This design was run with modified .lib files in place of the original ASAP7 PDK's. Gate delays, capacitances and power were changed (see the excerpt below), so these are not the results of the original ASAP7. The PDK's .lef, .gds and wire RC files are unchanged.

--- src/rtl/cpu_common_pkg.sv ---
// rtl/cpu_common_pkg.sv - shared CPU core types and constants
package cpu_common;

  localparam int RF_NUM_REGS = 8;
  localparam int RF_ADDR_W   = $clog2(RF_NUM_REGS);

  typedef logic [RF_ADDR_W-1:0] rf_addr_t;

  typedef enum logic [1:0] {
    RF_SRC_ALU = 2'd0,
    RF_SRC_MEM = 2'd1,
    RF_SRC_IMM = 2'd2,
    RF_SRC_R0  = 2'd3
  } rf_in_sel_e;

endpackage

--- src/rtl/rf_scoreboard.sv ---
// rtl/rf_scoreboard.sv - per-register pending-load bits with set-over-clear priority
module rf_scoreboard
  import cpu_common::*;
#(
  parameter int NUM_REGS = RF_NUM_REGS,
  parameter int AW       = $clog2(NUM_REGS)
) (
  input  logic                clk,
  input  logic                rst_n,
  input  logic                set_en,
  input  logic [AW-1:0]       set_addr,
  input  logic                clr_en,
  input  logic [AW-1:0]       clr_addr,
  output logic [NUM_REGS-1:0] pending,
  output logic [NUM_REGS-1:0] pend_eff
);

  logic [NUM_REGS-1:0] pending_q, pending_d, clr_mask;

  // A returning load clears this cycle's view; a new load only affects later cycles.
  always_comb begin
    clr_mask = '0;
    if (clr_en) clr_mask[clr_addr] = 1'b1;
    pend_eff  = pending_q & ~clr_mask;
    pending_d = pend_eff;
    if (set_en) pending_d[set_addr] = 1'b1;
  end

  always_ff @(posedge clk or negedge rst_n) begin
    if (!rst_n) pending_q <= '0;
    else        pending_q <= pending_d;
  end

  assign pending = pending_q;

endmodule

--- src/rtl/rf_file.sv ---
// rtl/rf_file.sv - register file with one write port, two registered read ports and load scoreboard
module rf_file
  import cpu_common::*;
#(
  parameter int NUM_REGS = RF_NUM_REGS,
  parameter int DATA_W   = 8,
  localparam int AW      = $clog2(NUM_REGS)
) (
  input  logic                clk,
  input  logic                rst_n,
  input  logic                we,
  input  logic [AW-1:0]       waddr,
  input  logic [DATA_W-1:0]   rf_in,
  input  logic                wr_is_mem,
  input  logic                load_issue,
  input  logic [AW-1:0]       load_addr,
  input  logic                re_a,
  input  logic                re_b,
  input  logic [AW-1:0]       raddr_a,
  input  logic [AW-1:0]       raddr_b,
  output logic [DATA_W-1:0]   rdata_a,
  output logic [DATA_W-1:0]   rdata_b,
  output logic                rvalid_a,
  output logic                rvalid_b,
  output logic                stall,
  output logic [DATA_W-1:0]   r0,
  output logic [NUM_REGS-1:0] pending
);

  logic [DATA_W-1:0]   regs_q [NUM_REGS];
  logic [NUM_REGS-1:0] pend_eff;
  logic [DATA_W-1:0]   fwd_a, fwd_b, rdata_a_q, rdata_a_d, rdata_b_q, rdata_b_d;
  logic                hit_a, hit_b, rvalid_a_q, rvalid_b_q;

  rf_scoreboard #(.NUM_REGS(NUM_REGS), .AW(AW)) u_sb (
    .clk      (clk),
    .rst_n    (rst_n),
    .set_en   (load_issue),
    .set_addr (load_addr),
    .clr_en   (we & wr_is_mem),
    .clr_addr (waddr),
    .pending  (pending),
    .pend_eff (pend_eff)
  );

  always_ff @(posedge clk or negedge rst_n) begin
    if (!rst_n) begin
      for (int i = 0; i < NUM_REGS; i++) regs_q[i] <= '0;
    end else if (we) begin
      regs_q[waddr] <= rf_in;
    end
  end

  // Same-cycle write data is forwarded so a read never sees the stale word.
  always_comb begin
    fwd_a     = (we && (waddr == raddr_a)) ? rf_in : regs_q[raddr_a];
    fwd_b     = (we && (waddr == raddr_b)) ? rf_in : regs_q[raddr_b];
    hit_a     = re_a & ~pend_eff[raddr_a];
    hit_b     = re_b & ~pend_eff[raddr_b];
    rdata_a_d = hit_a ? fwd_a : rdata_a_q;
    rdata_b_d = hit_b ? fwd_b : rdata_b_q;
  end

  always_ff @(posedge clk or negedge rst_n) begin
    if (!rst_n) begin
      rdata_a_q  <= '0;
      rdata_b_q  <= '0;
      rvalid_a_q <= 1'b0;
      rvalid_b_q <= 1'b0;
    end else begin
      rdata_a_q  <= rdata_a_d;
      rdata_b_q  <= rdata_b_d;
      rvalid_a_q <= hit_a;
      rvalid_b_q <= hit_b;
    end
  end

  assign rdata_a  = rdata_a_q;
  assign rdata_b  = rdata_b_q;
  assign rvalid_a = rvalid_a_q;
  assign rvalid_b = rvalid_b_q;
  assign stall    = (re_a & pend_eff[raddr_a]) | (re_b & pend_eff[raddr_b]);
  assign r0       = regs_q[0];

endmodule
--- config.mk ---
export PLATFORM = asap7
export DESIGN_NAME = rf_file
export DESIGN_NICKNAME = d
export VERILOG_FILES = /design/src/rtl/cpu_common_pkg.sv /design/src/rtl/rf_scoreboard.sv /design/src/rtl/rf_file.sv
export SDC_FILE = /design/constraint.sdc
export NUM_CORES = 1
export LEC_CHECK = 0
export ABC_AREA = 1
export BC_NLDM_LIB_FILES = /design/modified/asap7sc7p5t_AO_RVT_FF_nldm_211120.lib /design/modified/asap7sc7p5t_INVBUF_RVT_FF_nldm_220122.lib /design/modified/asap7sc7p5t_OA_RVT_FF_nldm_211120.lib /design/modified/asap7sc7p5t_SIMPLE_RVT_FF_nldm_211120.lib /design/modified/asap7sc7p5t_SEQ_RVT_FF_nldm_220123.lib
export BUFFER_PORTS_ARGS = -buffer_cell BUFx2_ASAP7_75t_R
export CAP_MARGIN = 20
export CORE_UTILIZATION = 40
export CORNER = BC
export CTS_CLUSTER_DIAMETER = 20
export DETAILED_ROUTE_END_ITERATION = 8
export PLACE_DENSITY_LB_ADDON = 0.2
export SLEW_MARGIN = 10
export SYNTH_ARGS = -nofsm -noshare
export SYNTH_HDL_FRONTEND = slang
export SYNTH_SLANG_ARGS = --single-unit
--- constraint.sdc ---
# times in ps, capacitances in fF
create_clock -name clk -period 375 [get_ports clk]
set_input_delay 18.75 -clock clk [delete_from_list [all_inputs] [get_ports clk]]
set_output_delay 18.75 -clock clk [all_outputs]
set_load 0.5 [all_outputs]
--- asap7_excerpts/config.mk ---
# From asap7/config.mk (excerpt)
# The design's config.mk overrides what is set with ?=.
export DONT_USE_CELLS          = *x1p*_ASAP7* *xp*_ASAP7*
export DONT_USE_CELLS          += SDF* ICG*
export MIN_ROUTING_LAYER       ?= M2
export MIN_CLK_ROUTING_LAYER   ?= M4
export MAX_ROUTING_LAYER       ?= M7
--- asap7_excerpts/tech.lef ---
# From asap7/lef/asap7_tech_1x_201209.lef (excerpt)
LAYER M1
  TYPE ROUTING ;
  DIRECTION VERTICAL ;
  PITCH 0.036 ;
  WIDTH 0.018 ;
END M1
LAYER M2
  TYPE ROUTING ;
  DIRECTION HORIZONTAL ;
  WIDTH 0.018 ;
  PITCH 0.045 0.036 ;
END M2
LAYER M3
  TYPE ROUTING ;
  DIRECTION VERTICAL ;
  PITCH 0.036 ;
  WIDTH 0.018 ;
END M3
LAYER M4
  TYPE ROUTING ;
  DIRECTION HORIZONTAL ;
  PITCH 0.048 ;
  WIDTH 0.024 ;
END M4
LAYER M5
  TYPE ROUTING ;
  DIRECTION VERTICAL ;
  PITCH 0.048 ;
  WIDTH 0.024 ;
END M5
LAYER M6
  TYPE ROUTING ;
  DIRECTION HORIZONTAL ;
  PITCH 0.064 ;
  WIDTH 0.032 ;
END M6
LAYER M7
  TYPE ROUTING ;
  DIRECTION VERTICAL ;
  PITCH 0.064 ;
  WIDTH 0.032 ;
  TYPE ROUTING ;
  DIRECTION VERTICAL ;
END M7
# From asap7/lef/asap7sc7p5t_28_R_1x_220121a.lef (excerpt)
SITE asap7sc7p5t
  CLASS CORE ;
  SIZE 0.054 BY 0.270 ;
END asap7sc7p5t
--- asap7_excerpts/setRC.tcl ---
# From asap7/setRC.tcl (excerpt)
# Resistance in kohm and capacitance in fF, per um of wire. Final timing uses extracted values instead.
set_layer_rc -layer M2 -resistance 4.62311E-02 -capacitance 1.84542E-01
set_layer_rc -layer M3 -resistance 3.63251E-02 -capacitance 1.53955E-01
set_layer_rc -layer M4 -resistance 2.03083E-02 -capacitance 1.89434E-01
set_layer_rc -layer M5 -resistance 1.93005E-02 -capacitance 1.71593E-01
set_layer_rc -layer M6 -resistance 1.18619E-02 -capacitance 1.76146E-01
set_layer_rc -layer M7 -resistance 1.25311E-02 -capacitance 1.47030E-01
set_wire_rc -signal -resistance 3.23151E-02 -capacitance 1.73323E-01
set_wire_rc -clock -resistance 5.13971E-02 -capacitance 1.44549E-01
--- asap7_excerpts/modified/cells.lib ---
/* Modified .lib (not the original ASAP7 values) */
/* Excerpt of the modified library that the flow read. Cells: for some kinds of gate, the type with
   the most total area after synthesis (run 1). Some cells of the worst setup path after layout (run
   1) are included. Some of that path's arcs have their delay table, with only the index points near
   the path's slews and loads. Where several tables fit an arc's edges, the slowest sets its delay;
   tables that set no delay on this path are left out. The other tables are samples, cut to their
   first index points. Units and nominal conditions, the same in each file, are given once. Other
   cells, attributes and tables are omitted. */
/* /design/modified/asap7sc7p5t_AO_RVT_FF_nldm_211120.lib (modified) */
library (asap7sc7p5t_AO_RVT_FF_nldm_211120) {
  delay_model : table_lookup;
  capacitive_load_unit (1,ff);
  leakage_power_unit : "1pW";
  time_unit : "1ps";
  voltage_unit : "1V";
  nom_voltage : 0.77;
  lu_table_template (delay_template_7x7_x1) {
    variable_1 : input_net_transition;
    variable_2 : total_output_net_capacitance;
  }
  power_lut_template (power_template_7x7_x1) {
    variable_1 : input_transition_time;
    variable_2 : total_output_net_capacitance;
  }
  cell (AO21x1_ASAP7_75t_R) {
    area : 0.08748;
    leakage_power () {
      value : 183.714;
    }
    pin (Y) {
      direction : output;
      function : "(A1 * A2) + (B)";
      internal_power () {
        related_pin : "B";
        when : "(!A1 * !A2)";
        rise_power (power_template_7x7_x1) {
          index_1 ("5, 10, 20");
          index_2 ("0.72, 1.44");
          values ( \
            "0.125809, 0.131727", \
            "0.119768, 0.124638", \
            "0.116231, 0.120646" \
          );
        }
      }
    }
    pin (A1) {
      direction : input;
      capacitance : 0.911412;
    }
    pin (A2) {
      direction : input;
      capacitance : 0.932234;
    }
    pin (B) {
      direction : input;
      capacitance : 0.932661;
    }
  }
  cell (AO22x1_ASAP7_75t_R) {
    area : 0.13122;
    pin (Y) {
      direction : output;
      function : "(A1 * A2) + (B1 * B2)";
      timing () {
        related_pin : "A1";
        timing_sense : positive_unate;
        timing_type : combinational;
        when : "(A2 * !B1 * B2)";
        cell_fall (delay_template_7x7_x1) {
          index_1 ("40, 80");
          index_2 ("0.72, 1.44");
          values ( \
            "18.722, 20.4963", \
            "22.8536, 24.7477" \
          );
        }
      }
    }
    pin (A1) {
      direction : input;
      capacitance : 0.610228;
    }
    pin (A2) {
      direction : input;
      capacitance : 0.663107;
    }
    pin (B1) {
      direction : input;
      capacitance : 0.646044;
    }
    pin (B2) {
      direction : input;
      capacitance : 0.68521;
    }
  }
}
/* /design/modified/asap7sc7p5t_INVBUF_RVT_FF_nldm_220122.lib (modified) */
library (asap7sc7p5t_INVBUF_RVT_FF_nldm_211120) {
  lu_table_template (delay_template_7x7_x1) {
    variable_1 : input_net_transition;
    variable_2 : total_output_net_capacitance;
  }
  cell (BUFx2_ASAP7_75t_R) {
    area : 0.0729;
    leakage_power () {
      value : 134.817;
    }
    pin (Y) {
      direction : output;
      function : "A";
      timing () {
        related_pin : "A";
        timing_sense : positive_unate;
        timing_type : combinational;
        cell_fall (delay_template_7x7_x1) {
          index_1 ("5, 10");
          index_2 ("1.44, 2.88, 5.76, 11.52, 23.04, 46.08");
          values ( \
            "8.84077, 10.2996, 12.8179, 17.3996, 26.2823, 43.9598", \
            "9.92178, 11.3818, 13.8807, 18.461, 27.3536, 45.0251" \
          );
        }
      }
    }
    pin (A) {
      direction : input;
      capacitance : 0.588583;
    }
  }
  cell (INVx1_ASAP7_75t_R) {
    area : 0.04374;
    leakage_power () {
      value : 58.0568;
    }
    pin (Y) {
      direction : output;
      function : "!A";
    }
    pin (A) {
      direction : input;
      capacitance : 0.929854;
    }
  }
  cell (INVx2_ASAP7_75t_R) {
    area : 0.05832;
    pin (Y) {
      direction : output;
      function : "!A";
      timing () {
        related_pin : "A";
        timing_sense : negative_unate;
        timing_type : combinational;
        cell_rise (delay_template_7x7_x1) {
          index_1 ("40, 80");
          index_2 ("5.76, 11.52, 23.04");
          values ( \
            "21.1601, 30.3434, 45.7047", \
            "28.4331, 40.8575, 59.4439" \
          );
        }
      }
    }
    pin (A) {
      direction : input;
      capacitance : 1.79581;
    }
  }
}
/* /design/modified/asap7sc7p5t_OA_RVT_FF_nldm_211120.lib (modified) */
library (asap7sc7p5t_OA_RVT_FF_nldm_211120) {
  lu_table_template (delay_template_7x7_x1) {
    variable_1 : input_net_transition;
    variable_2 : total_output_net_capacitance;
  }
  power_lut_template (power_template_7x7_x1) {
    variable_1 : input_transition_time;
    variable_2 : total_output_net_capacitance;
  }
  cell (OA21x2_ASAP7_75t_R) {
    area : 0.10206;
    leakage_power () {
      value : 275.856;
    }
    pin (Y) {
      direction : output;
      function : "(A1 * B) + (A2 * B)";
      internal_power () {
        related_pin : "B";
        when : "(!A1 * A2)";
        rise_power (power_template_7x7_x1) {
          index_1 ("5, 10, 20");
          index_2 ("1.44, 2.88, 5.76");
          values ( \
            "0.223311, 0.233645, 0.245161", \
            "0.217243, 0.226891, 0.23902", \
            "0.212351, 0.219256, 0.223509" \
          );
        }
      }
    }
    pin (A1) {
      direction : input;
      capacitance : 0.878067;
    }
    pin (A2) {
      direction : input;
      capacitance : 0.920856;
    }
    pin (B) {
      direction : input;
      capacitance : 0.903576;
    }
  }
  cell (OAI21x1_ASAP7_75t_R) {
    area : 0.11664;
    pin (Y) {
      direction : output;
      function : "(!A1 * !A2) + (!B)";
      timing () {
        related_pin : "B";
        timing_sense : negative_unate;
        timing_type : combinational;
        when : "(!A1 * A2)";
        cell_fall (delay_template_7x7_x1) {
          index_1 ("80, 160, 320");
          index_2 ("1.44, 2.88");
          values ( \
            "12.6278, 16.735", \
            "16.0586, 21.3265", \
            "20.15, 26.9867" \
          );
        }
      }
    }
    pin (A1) {
      direction : input;
      capacitance : 1.75968;
    }
    pin (A2) {
      direction : input;
      capacitance : 1.53207;
    }
    pin (B) {
      direction : input;
      capacitance : 1.95802;
    }
  }
  cell (OAI22x1_ASAP7_75t_R) {
    area : 0.1458;
    pin (Y) {
      direction : output;
      function : "(!A1 * !A2) + (!B1 * !B2)";
      timing () {
        related_pin : "A2";
        timing_sense : negative_unate;
        timing_type : combinational;
        when : "(!A1 * B1 * !B2)";
        cell_fall (delay_template_7x7_x1) {
          index_1 ("10, 20");
          index_2 ("11.52, 23.04, 46.08");
          values ( \
            "20.5284, 36.0943, 67.2705", \
            "22.5362, 38.0975, 69.2804" \
          );
        }
      }
    }
    pin (A1) {
      direction : input;
      capacitance : 1.70065;
    }
    pin (A2) {
      direction : input;
      capacitance : 1.89597;
    }
    pin (B1) {
      direction : input;
      capacitance : 1.56823;
    }
    pin (B2) {
      direction : input;
      capacitance : 1.77395;
    }
  }
}
/* /design/modified/asap7sc7p5t_SIMPLE_RVT_FF_nldm_211120.lib (modified) */
library (asap7sc7p5t_SIMPLE_RVT_FF_nldm_250407) {
  lu_table_template (delay_template_7x7) {
    variable_1 : input_net_transition;
    variable_2 : total_output_net_capacitance;
  }
  cell (AND2x2_ASAP7_75t_R) {
    area : 0.08748;
    cell_leakage_power : 141.654;
    leakage_power () {
      value : 141.654;
    }
    pin (Y) {
      direction : output;
      function : "(A * B)";
      timing () {
        related_pin : "A";
        timing_sense : positive_unate;
        timing_type : combinational;
        cell_rise (delay_template_7x7) {
          index_1 ("5, 10");
          index_2 ("1.44, 2.88, 5.76");
          values ( \
            "12.4608, 14.5945, 18.2751", \
            "13.2926, 15.4242, 19.0999" \
          );
        }
      }
    }
    pin (A) {
      direction : input;
      capacitance : 0.808704;
    }
    pin (B) {
      direction : input;
      capacitance : 0.825126;
    }
  }
  cell (NAND2x1_ASAP7_75t_R) {
    area : 0.08748;
    cell_leakage_power : 159.19;
    leakage_power () {
      value : 159.19;
    }
    pin (Y) {
      direction : output;
      function : "(!A) + (!B)";
      timing () {
        related_pin : "A";
        timing_sense : negative_unate;
        timing_type : combinational;
        cell_rise (delay_template_7x7) {
          index_1 ("5, 10");
          index_2 ("0.72, 1.44, 2.88");
          values ( \
            "5.9713, 7.51304, 10.51", \
            "7.23336, 8.78431, 11.8016" \
          );
        }
      }
    }
    pin (A) {
      direction : input;
      capacitance : 1.40267;
    }
    pin (B) {
      direction : input;
      capacitance : 1.40471;
    }
  }
  cell (NOR2x1_ASAP7_75t_R) {
    area : 0.08748;
    cell_leakage_power : 50.9189;
    leakage_power () {
      value : 50.9189;
    }
    pin (Y) {
      direction : output;
      function : "(!A * !B)";
    }
    pin (A) {
      direction : input;
      capacitance : 1.1657;
    }
    pin (B) {
      direction : input;
      capacitance : 1.18148;
    }
  }
  cell (NOR2x2_ASAP7_75t_R) {
    area : 0.1458;
    pin (Y) {
      direction : output;
      function : "(!A * !B)";
      timing () {
        related_pin : "B";
        timing_sense : negative_unate;
        timing_type : combinational;
        cell_rise (delay_template_7x7) {
          index_1 ("10, 20, 40, 80");
          index_2 ("1.44, 2.88, 5.76");
          values ( \
            "6.88192, 8.81315, 12.3318", \
            "8.51692, 11.0751, 15.2168", \
            "10.7109, 14.0271, 19.4488", \
            "13.5792, 17.9445, 25.041" \
          );
        }
      }
    }
    pin (A) {
      direction : input;
      capacitance : 2.25589;
    }
    pin (B) {
      direction : input;
      capacitance : 2.38244;
    }
  }
  cell (OR2x2_ASAP7_75t_R) {
    area : 0.08748;
    cell_leakage_power : 211.462;
    leakage_power () {
      value : 211.462;
    }
    pin (Y) {
      direction : output;
      function : "(A) + (B)";
      timing () {
        related_pin : "A";
        timing_sense : positive_unate;
        timing_type : combinational;
        cell_rise (delay_template_7x7) {
          index_1 ("5, 10, 20");
          index_2 ("1.44, 2.88, 5.76");
          values ( \
            "12.7125, 14.8087, 18.5041", \
            "14.1015, 16.1923, 19.8945", \
            "16.7195, 18.8102, 22.5026" \
          );
        }
      }
    }
    pin (A) {
      direction : input;
      capacitance : 0.597084;
    }
    pin (B) {
      direction : input;
      capacitance : 0.594924;
    }
  }
  cell (TIEHIx1_ASAP7_75t_R) {
    area : 0.04374;
    cell_leakage_power : 1.22808;
    leakage_power () {
      value : 1.22808;
    }
    pin (H) {
      direction : output;
      function : "1";
    }
  }
  cell (XOR2x2_ASAP7_75t_R) {
    area : 0.16038;
    cell_leakage_power : 176.646;
    leakage_power () {
      value : 176.646;
    }
    pin (Y) {
      direction : output;
      function : "(A * !B) + (!A * B)";
      timing () {
        related_pin : "A";
        timing_sense : non_unate;
        timing_type : combinational;
        cell_rise (delay_template_7x7) {
          index_1 ("5, 10, 20");
          index_2 ("1.44, 2.88, 5.76");
          values ( \
            "23.4709, 26.0977, 30.5693", \
            "24.9618, 27.5928, 32.0635", \
            "27.5547, 30.1879, 34.6614" \
          );
        }
      }
    }
    pin (A) {
      direction : input;
      capacitance : 1.08545;
    }
    pin (B) {
      direction : input;
      capacitance : 1.1791;
    }
  }
}
/* /design/modified/asap7sc7p5t_SEQ_RVT_FF_nldm_220123.lib (modified) */
library (asap7sc7p5t_SEQ_RVT_FF_nldm_220123) {
  lu_table_template (delay_template_7x7) {
    variable_1 : input_net_transition;
    variable_2 : total_output_net_capacitance;
  }
  power_lut_template (passive_power_template_7x1) {
    variable_1 : input_transition_time;
  }
  cell (DFFASRHQNx1_ASAP7_75t_R) {
    area : 0.37908;
    leakage_power () {
      value : 402.316;
    }
    pin (QN) {
      direction : output;
      function : "IQN";
      timing () {
        related_pin : "CLK";
        timing_sense : non_unate;
        timing_type : rising_edge;
        cell_rise (delay_template_7x7) {
          index_1 ("5, 10");
          index_2 ("0.72, 1.44");
          values ( \
            "33.6189, 36.833", \
            "34.9977, 38.2209" \
          );
        }
      }
    }
    pin (CLK) {
      direction : input;
      capacitance : 0.503152;
      internal_power () {
        when : "(!D * !RESETN * !SETN * !QN)";
        rise_power (passive_power_template_7x1) {
          index_1 ("5, 10, 20");
          values ( \
            "0.38802, 0.382406, 0.376968" \
          );
        }
      }
    }
    pin (D) {
      direction : input;
      capacitance : 0.623429;
    }
    pin (RESETN) {
      direction : input;
      capacitance : 0.802909;
    }
    pin (SETN) {
      direction : input;
      capacitance : 1.16446;
    }
    ff (IQN,IQNN) {
      clear : "!SETN";
      clocked_on : "CLK";
      next_state : "!D";
      preset : "!RESETN";
    }
  }
}
Results with the modified .lib:
[Use of the excerpt's cells after synthesis (run 1)]
Cells by type
  DFFASRHQNx1: number 90, area 34.117 um2
  AO21x1: number 200, area 17.496 um2
  OA21x2: number 72, area 7.348 um2
  OAI21x1: number 53, area 6.182 um2
  NAND2x1: number 52, area 4.549 um2
  BUFx2: number 51, area 3.718 um2
  INVx1: number 57, area 2.493 um2
  NOR2x1: number 28, area 2.449 um2
  NOR2x2: number 8, area 1.166 um2
  XOR2x2: number 4, area 0.642 um2
  INVx2: number 7, area 0.408 um2
  OR2x2: number 4, area 0.350 um2
  OAI22x1: number 2, area 0.292 um2
  AND2x2: number 2, area 0.175 um2
  AO22x1: number 1, area 0.131 um2
  TIEHIx1: number 1, area 0.044 um2
  other types (10): number 26, area 3.543 um2
  total: number 658, area 85.103 um2

[Worst setup path after layout (run 1), arc by arc]
With extracted wires. A load is pins plus wire; the timer also models wire resistance, so a delay can differ from the table's value at that load.
Start of the path
  path type: input to output
  input arrival: 18.8 ps
Arcs
  BUFx2: timing arc A to Y, transitions fall to fall, wire delay to the input 0.0 ps, slew at the input 0.1 ps, load capacitance 29.94 fF, arc delay 23.5 ps
  INVx2: timing arc A to Y, transitions fall to rise, wire delay to the input 10.5 ps, slew at the input 65.9 ps, load capacitance 23.02 fF, arc delay 52.6 ps
  OAI21x1: timing arc B to Y, transitions rise to fall, wire delay to the input 4.2 ps, slew at the input 83.1 ps, load capacitance 2.54 fF, arc delay 15.8 ps
  NOR2x2: timing arc B to Y, transitions fall to rise, wire delay to the input 0.3 ps, slew at the input 20.3 ps, load capacitance 3.08 fF, arc delay 11.3 ps
  OAI22x1: timing arc A2 to Y, transitions rise to fall, wire delay to the input 0.3 ps, slew at the input 14.6 ps, load capacitance 14.52 fF, arc delay 23.0 ps
  AO22x1: timing arc A1 to Y, transitions fall to fall, wire delay to the input 1.5 ps, slew at the input 52.4 ps, load capacitance 0.60 fF, arc delay 19.7 ps
  BUFx2: timing arc A to Y, transitions fall to fall, wire delay to the input 0.0 ps, slew at the input 6.2 ps, load capacitance 0.70 fF, arc delay 8.3 ps
End of the path
  arrival: 190.0 ps
  data required time: 356.2 ps
  slack: 166.3 ps

Results with the modified .lib:
==> results of run 1 <==
## sequential cells by signal, indices dropped and copies added, names as in the netlist
register,cells
regs_q,56
rdata_b,8
rvalid_b,1
rdata_a,8
r0,8
u_sb.pending,8
rvalid_a,1
## metal layers
layer  up-vias  routed length (microns)  global-route usage, %
M1        2340                        -                      -
M2        3556                      832                   22.2
M3         405                      979                   17.6
M4          47                      179                   1.76
M5           0                       44                   1.98
M6           0                        0                      0
M7           -                        0                      0
## cells in the mapped netlist (all sizes together)
| cell | count | area (sq um) |
|---|---|---|
| AO21 | 200 | 17.5 |
| DFFASRHQN | 90 | 34.1 |
| OA21 | 72 | 7.35 |
| INV | 69 | 3.34 |
| BUF | 57 | 4.83 |
| NAND2 | 55 | 4.99 |
| OAI21 | 53 | 6.18 |
| NOR2 | 36 | 3.62 |
| NAND3 | 6 | 0.962 |
| OR2 | 4 | 0.350 |
| XOR2 | 4 | 0.642 |
| OR4 | 3 | 0.306 |
| AND2 | 2 | 0.175 |
| AND3 | 2 | 0.175 |
| OAI22 | 2 | 0.292 |
| AO22 | 1 | 0.131 |
| AOI21 | 1 | 0.117 |
| TIEHI | 1 | 0.0437 |
## report_power, final
group | leakage, nW | internal [mW] | switching, mW
Clock | 2.22 | 0.0938 | 0.132
Combinational | 61.5 | 0.217 | 0.254
Sequential | 22.8 | 0.489 | 0.0816
Total | 86.4 | 0.800 | 0.467
## metrics by stage
stage / power, mW / cells / util, % / setup WS (ps)
final: 1.27 / 886 / 45.7 / 166
after global routing: 1.30 / 886 / 45.7 / 162
after CTS: 1.27 / 886 / 45.7 / 172
after detailed placement: 1.05 / 861 / 44.5 / 141
after global placement: 1.04 / 859 / 44.2 / 146
after floorplan: 0.967 / 747 / - / 230
## worst max-delay path by stage
stage	from	end	slack, ps	cells after the start
floorplan	raddr_a[1]	rdata_a[0]	230	9
CTS	raddr_b[0]	stall	172	7
finish	raddr_b[0]	stall	166	7
detailed placement	raddr_a[0]	rdata_a[5]	141	10
global placement	raddr_a[0]	rdata_a[4]	146	10
global route	raddr_b[0]	stall	162	7
## cell families after synthesis
logic type,count (synthesis)
buffers and inverters,126
flip-flops,90
XOR/XNOR,4
other,1
AND/OR/NAND/NOR,108
AO/OA/AOI/OAI,329
## worst register-to-register path: cells and delay by family, from the launching register on
family                 cells  stage delay, ps
buffers and inverters      1              12
flip-flops                 1              37
AND/OR/NAND/NOR            2              28
AO/OA/AOI/OAI              4              65
## repair_timing
action | CTS | global route
setup buffers | 0 | 0
hold endpoints to repair | 48 | 0
hold buffers | 9 | 0
## final cells by class
cell class,instances,area [sq um]
multi-input combinational,441,42.8
inverter,69,3.34
sequential,90,34.1
clock inverter,4,0.292
fill,1084,113
tap,106,3.09
clock buffer,12,1.49
timing repair buffer,74,5.92
tie,90,3.94
==> reports/results.tsv, run 1 <==
stage	metric	value	unit
run_status	status	finished, violations left	
run_status	violations	hold timing	
drt	wirelength	2040	microns
global_route	grt_pass1_vias	5676	
drt	routed_via_density	7.16	
worst_setup_path	arrival	190	ps
final_layout	final_cell_mix	200 x AO21x1, 90 x DFFASRHQNx1, 90 x TIEHIx1	
worst_setup_path	reg2reg_from	u_sb.pending[6]	
drt	vias	6348	
global_route	track_usage	8.93	%
final_layout	design_area	95.0	sq um
sta	finClkSkew	4.09	ps
cts	h-tree-depth	3	
synthesis	synth_seq_area_share	40.1	%
worst_hold_path	holdCritPathClass	in -> reg	
pwr	ir_drop	2.53	mV
cts	path_clk_slew	18	ps
place	dp_hpwl	1530	microns
synthesis	yosys.cell_types.count	26	
worst_setup_path	crit_path_start_kind	input port	
synthesis	yosysWarnings	1	
worst_setup_path	r2r_slack	218	ps
pwr	powerDensity	13300	nW/um^2
worst_setup_path	r2r_end	rdata_a[3]	
sta	slew_viol_final	0	
global_route	overflow	0	
worst_setup_path	cp_common_cell	BUFx2	
synthesis	syn_inst	658	
worst_setup_path	critPathCaptureType	output pin	
drt	drc_errors	0	
cts	cts_tree	done	
drt	drtPass1Iterations	4	
worst_setup_path	crit_type	in -> out	
final_layout	n_antenna_cell	0	
final_layout	drive_gt1_share	25.0	%
synthesis	synthesis.area	85.1	sq um
drt	antenna_left	0	
cts	insertion_delay	34	ps
synthesis	synth-xor-area-share	0.754	%
worst_setup_path	rr_worst_depth	7	
synthesis	yosys_register_bits	90	
synthesis	synthAdderAreaFrac	0	%
place	placed_cell_area	92.5	sq um
drt	wire_per_inst	2.30	microns
cts	clock_path_buffers	2	
worst_setup_path	crit_chain	BUFx2, INVx2, OAI21x1, NOR2x2, OAI22x1, AO22x1, BUFx2	
cts	cts_root_buffer	BUFx4	
worst_setup_path	worst-path-buf-inv	3	
sta	worst_pin_slew	149	ps
cts	cts_resized	0	
place	gp_congestion	0.578	
worst_setup_path	critPathMaxFanout	21	
sta	finalSetupViolations	0	
floorplanning	initial_utilization	40.9	%
synthesis	synth-simple-area-share	12.4	%
place	io_buffers	61	
sta	holdWs	-1.11	ps
sta	relSlewSlack	53.6	%
floorplanning	dieHeight	16.6	microns
final_layout	nets	802	
global_route	grt_max_degree	39	
global_route	grt_pass1_wl	3150	microns
final_layout	final_common_cell	AO21x1	
synthesis	syn_avg_cell_area	0.129	sq um
synthesis	synth-compound-area-share	37.1	%
sta	max_freq	4.79	GHz
drt	drtIter0Drc	114	
worst_hold_path	min_delay_worst_endpoint	regs_q[49]	
floorplanning	die_area	275	sq um
cts	cts_made_buffers	9	
worst_hold_path	min-delay-start	rf_in[1]	
pwr	power_leakage	86.4	nW
worst_setup_path	crit_required	356	ps
worst_setup_path	slowest_delay	53	ps
job	maxCapViolCount	0	
worst_hold_path	hold_depth	2	
cts	cts.sinks	90	
floorplanning	rows	53	
sta	period_needed	209	ps
sta	rsz0062_at_grt	false	
synthesis	synth_comb_area_leader	compound AO/OA/AOI/OAI gates	
sta	period_share	55.7	%
floorplanning	core_area	208	sq um
worst_setup_path	path_delay_family	buffers and inverters	
sta	setup_tns	0	ps
floorplanning	die_x	16.6	microns
sta	finalHoldViolations	3	
worst_setup_path	critical-path-slowest-cell	INVx2	
final_layout	area_delta_synth_final	11.6	%
floorplanning	ios	62	
(Power assumes the default switching activity.)
==> inputs of run 2 (changes only) <==
Settings changed: ABC_AREA 1 to 0.
Clock period 375 ps to 212 ps, I/O delays scaled along.
Results with the modified .lib:
==> run 2 against run 1 <==
Effect of this change:
- the flow now finishes without violations
- synthesized cell count is 4.3% higher
- setup slack worse by 160 ps
- area after synthesis is 4.2% higher
- sequential share of layout area is 1.9 points lower
- design area is 5.5% higher
==> reports/results.tsv, run 2 <==
stage	metric	value	unit
drt	wl_m2	892	microns
worst_setup_path	reg2reg_from	u_sb.pending[6]	
pwr	sequentialPowerShare	45.2	%
worst_hold_path	hold_depth	3	
synthesis	yosys.cell_types.count	38	
worst_setup_path	crit_type	reg -> out	
sta	worst_pin_slew	115	ps
final_layout	nFillCells	1187	
drt	dr_wl_m4	181	microns
drt	dr_wl_m3	959	microns
final_layout	regArea	34.1	sq um
worst_setup_path	r2r_slack	37	ps
drt	drc_errors	0	
cts	cts.sinks	90	
synthesis	synth.most_common_cell	INVx1	
final_layout	multi_input_area	44.3	sq um
sta	max_freq	4.93	GHz
final_layout	top_register	regs_q	
run_status	status	complete, no violations	
worst_setup_path	path_delay_family	compound AO/OA/AOI/OAI gates	
synthesis	ys.flop_type	DFFASRHQNx1	
worst_hold_path	min_delay_worst_endpoint	regs_q[8]	
final_layout	final_cell_mix	96 x BUFx2, 94 x INVx1, 90 x DFFASRHQNx1, 90 x TIEHIx1, 88 x NAND2x1	
cts	cts_tree	done	
worst_setup_path	critical-path-slowest-cell	DFFASRHQNx1	
worst_setup_path	critPathCaptureType	output pin	
synthesis	syn_inst	686	
cts	cts_made_buffers	9	
floorplanning	die_area	285	sq um
place	place_ws	34.4	ps
drt	drtIter0Drc	267	
synthesis	synth_seq_area_share	38.5	%
sta	setup_tns	0	ps
worst_hold_path	min-delay-start	rf_in[0]	
sta	relSlewSlack	64.1	%
worst_setup_path	r2r_end	rdata_b[6]	
pwr	power.internal	1.44	mW
sta	worst_slack	9.34	ps
pwr	p_comb_share	38.7	%
sta	slew_viol_final	0	
worst_setup_path	crit_required	201	ps
worst_setup_path	worstSetupStartpoint	u_sb.pending[6]	
floorplanning	ios	62	
worst_setup_path	crit_chain	INVx1, AND2x2, AO32x1, AOI22x1, BUFx6f, NAND2x1, AO22x1, BUFx2	
final_layout	largest_reg_flops	56	
sta	finalSetupViolations	0	
drt	vias	6744	
worst_setup_path	crit_path_start_kind	flip-flop	
floorplanning	core_area	217	sq um
drt	drtPass1Iterations	4	
global_route	overflow	0	
final_layout	final_common_cell	BUFx2	
sta	holdWs	1.19	ps
synthesis	synth.top_cells.by_count	94 x INVx1, 90 x DFFASRHQNx1, 88 x NAND2x1, 65 x AO21x1, 65 x OA211x2	
global_route	grt_pass1_wl	3200	microns
cts	clock_path_buffers	2	
place	io_buffers	61	
global_route	grt_max_degree	62	
final_layout	n_antenna_cell	0	
synthesis	synth_area_leader_cell	DFFASRHQNx1	
synthesis	synth-async-reset-ratio	100	%
pwr	power_leakage	96.3	nW
job	maxCapViolCount	0	
floorplanning	die_x	16.9	microns
global_route	track_usage	8.94	%
pwr	swShare	36.4	%
floorplanning	initial_utilization	40.9	%
pwr	powerDensity	22600	nW/um^2
worst_setup_path	arrival	192	ps
final_layout	nets	860	
final_layout	drive_gt1_share	30.5	%
sta	period_needed	203	ps
drt	wirelength	2090	microns
final_layout	area_delta_synth_final	13.0	%
sta	rsz0062_at_grt	false	
synthesis	yosys-top-cells-area	DFFASRHQNx1 38%, NAND2x1 8.7%, OA211x2 8.6%, AO21x1 6.4%, NOR2x1 5.5%	
floorplanning	dieHeight	16.9	microns
sta	period_share	95.6	%
floorplanning	rows	54	
worst_setup_path	worst-path-buf-inv	3	
worst_setup_path	slowest_delay	42	ps
drt	wire_per_inst	2.21	microns
pwr	clkPwrFrac	16.1	%
global_route	grt_pass1_vias	5939	
worst_setup_path	critPathMaxFanout	6	
cts	path_clk_slew	14	ps
worst_setup_path	rr_worst_depth	7	
pwr	p_sw	825	uW
synthesis	yosys_register_bits	90	
cts	insertion_delay	32	ps
worst_hold_path	holdCritPathClass	in -> reg	
synthesis	yosysWarnings	1	
synthesis	syn_avg_cell_area	0.129	sq um
sta	finalHoldViolations	0	
cts	h-tree-depth	3	
drt	antenna_left	0	
drt	routed_via_density	7.14	
synthesis	yosysTopAreaCellShare	38.5	%
place	dp_hpwl	1480	microns
pwr	ir_drop	5.09	mV
cts	cts_root_buffer	BUFx4	
synthesis	synthesis.area	88.7	sq um
sta	finClkSkew	1.90	ps
place	gp_congestion	0.580	
-- run 2: cell count changes after synthesis, sizes merged, moves of 20 or more --
cell   previous run  this run
NOR2             36        56
AOI21             1        25
OA211             0        65
OAI21            53         0
OA21             72        25
AO21            200        65
OR3               0        37
INV              69        96
NAND2            55        89
-- run 2: logic make-up after synthesis --
| group | share of synthesized area [%] |
|---|---|
| other cells | 0.0493 |
| simple gates | 23.0 |
| buf+inv | 11.5 |
| flops | 38.5 |
| compound gates | 25.9 |
| xor+xnor | 1.10 |
-- run 2: stage by stage --
step	area (sq um)	power, mW	util (%)	cells
floorplan	92.6	1.76	-	775
global placement	96.3	1.89	44.5	896
detailed placement	96.3	1.90	44.5	896
CTS	100	2.27	46.2	943
global route	100	2.34	46.3	945
finish	100	2.27	46.3	945
-- run 2: cell type report --
cell class,count,share of cell area (%)
repair buffers,116,8.98
inverters,96,4.22
flip-flops and latches,90,34.0
tie cells,90,3.93
well taps,108,3.14
multi-input cells,430,44.2
clock inverters,4,0.247
clock buffers,11,1.22
-- run 2: power groups by stage --
stage	Sequential [mW]	Clock (mW)	Combinational [mW]
6_report	1.02	0.365	0.876
5_1_grt	1.03	0.388	0.917
4_1_cts	1.02	0.369	0.876
3_5_place_dp	1.04	0	0.861
3_3_place_gp	1.04	0	0.854
2_1_floorplan	1.03	0	0.734
-- run 2: worst min-delay path: stages --
cell and delay (ps):
BUFx2 7, BUFx2 12, AO21x1 13
-- run 2: timing repair --
item | in CTS | in global routing
setup buffers | 0 | 0
resized for setup | 0 | 0
hold buffers | 32 | 2
hold endpoints to repair | 92 | 3
-- run 2: worst max-delay path by stage --
stage	to	slack, ps	cells past startpoint
detailed placement	stall	34	9
global placement	stall	36	9
finish	stall	9	8
CTS	stall	9	8
floorplan	rdata_a[0]	61	8
global route	stall	3	8
-- run 2: metal layers --
| metal | track usage, % | share of wire [%] | vias to the layer above |
|---|---|---|---|
| M1 | - | - | 2471 |
| M6 | 0 | 0 | 0 |
| M7 | 0 | 0 | - |
| M2 | 23.2 | 43 | 3805 |
| M5 | 2.24 | 2.5 | 0 |
| M4 | 1.84 | 8.7 | 51 |
| M3 | 16.6 | 46 | 417 |
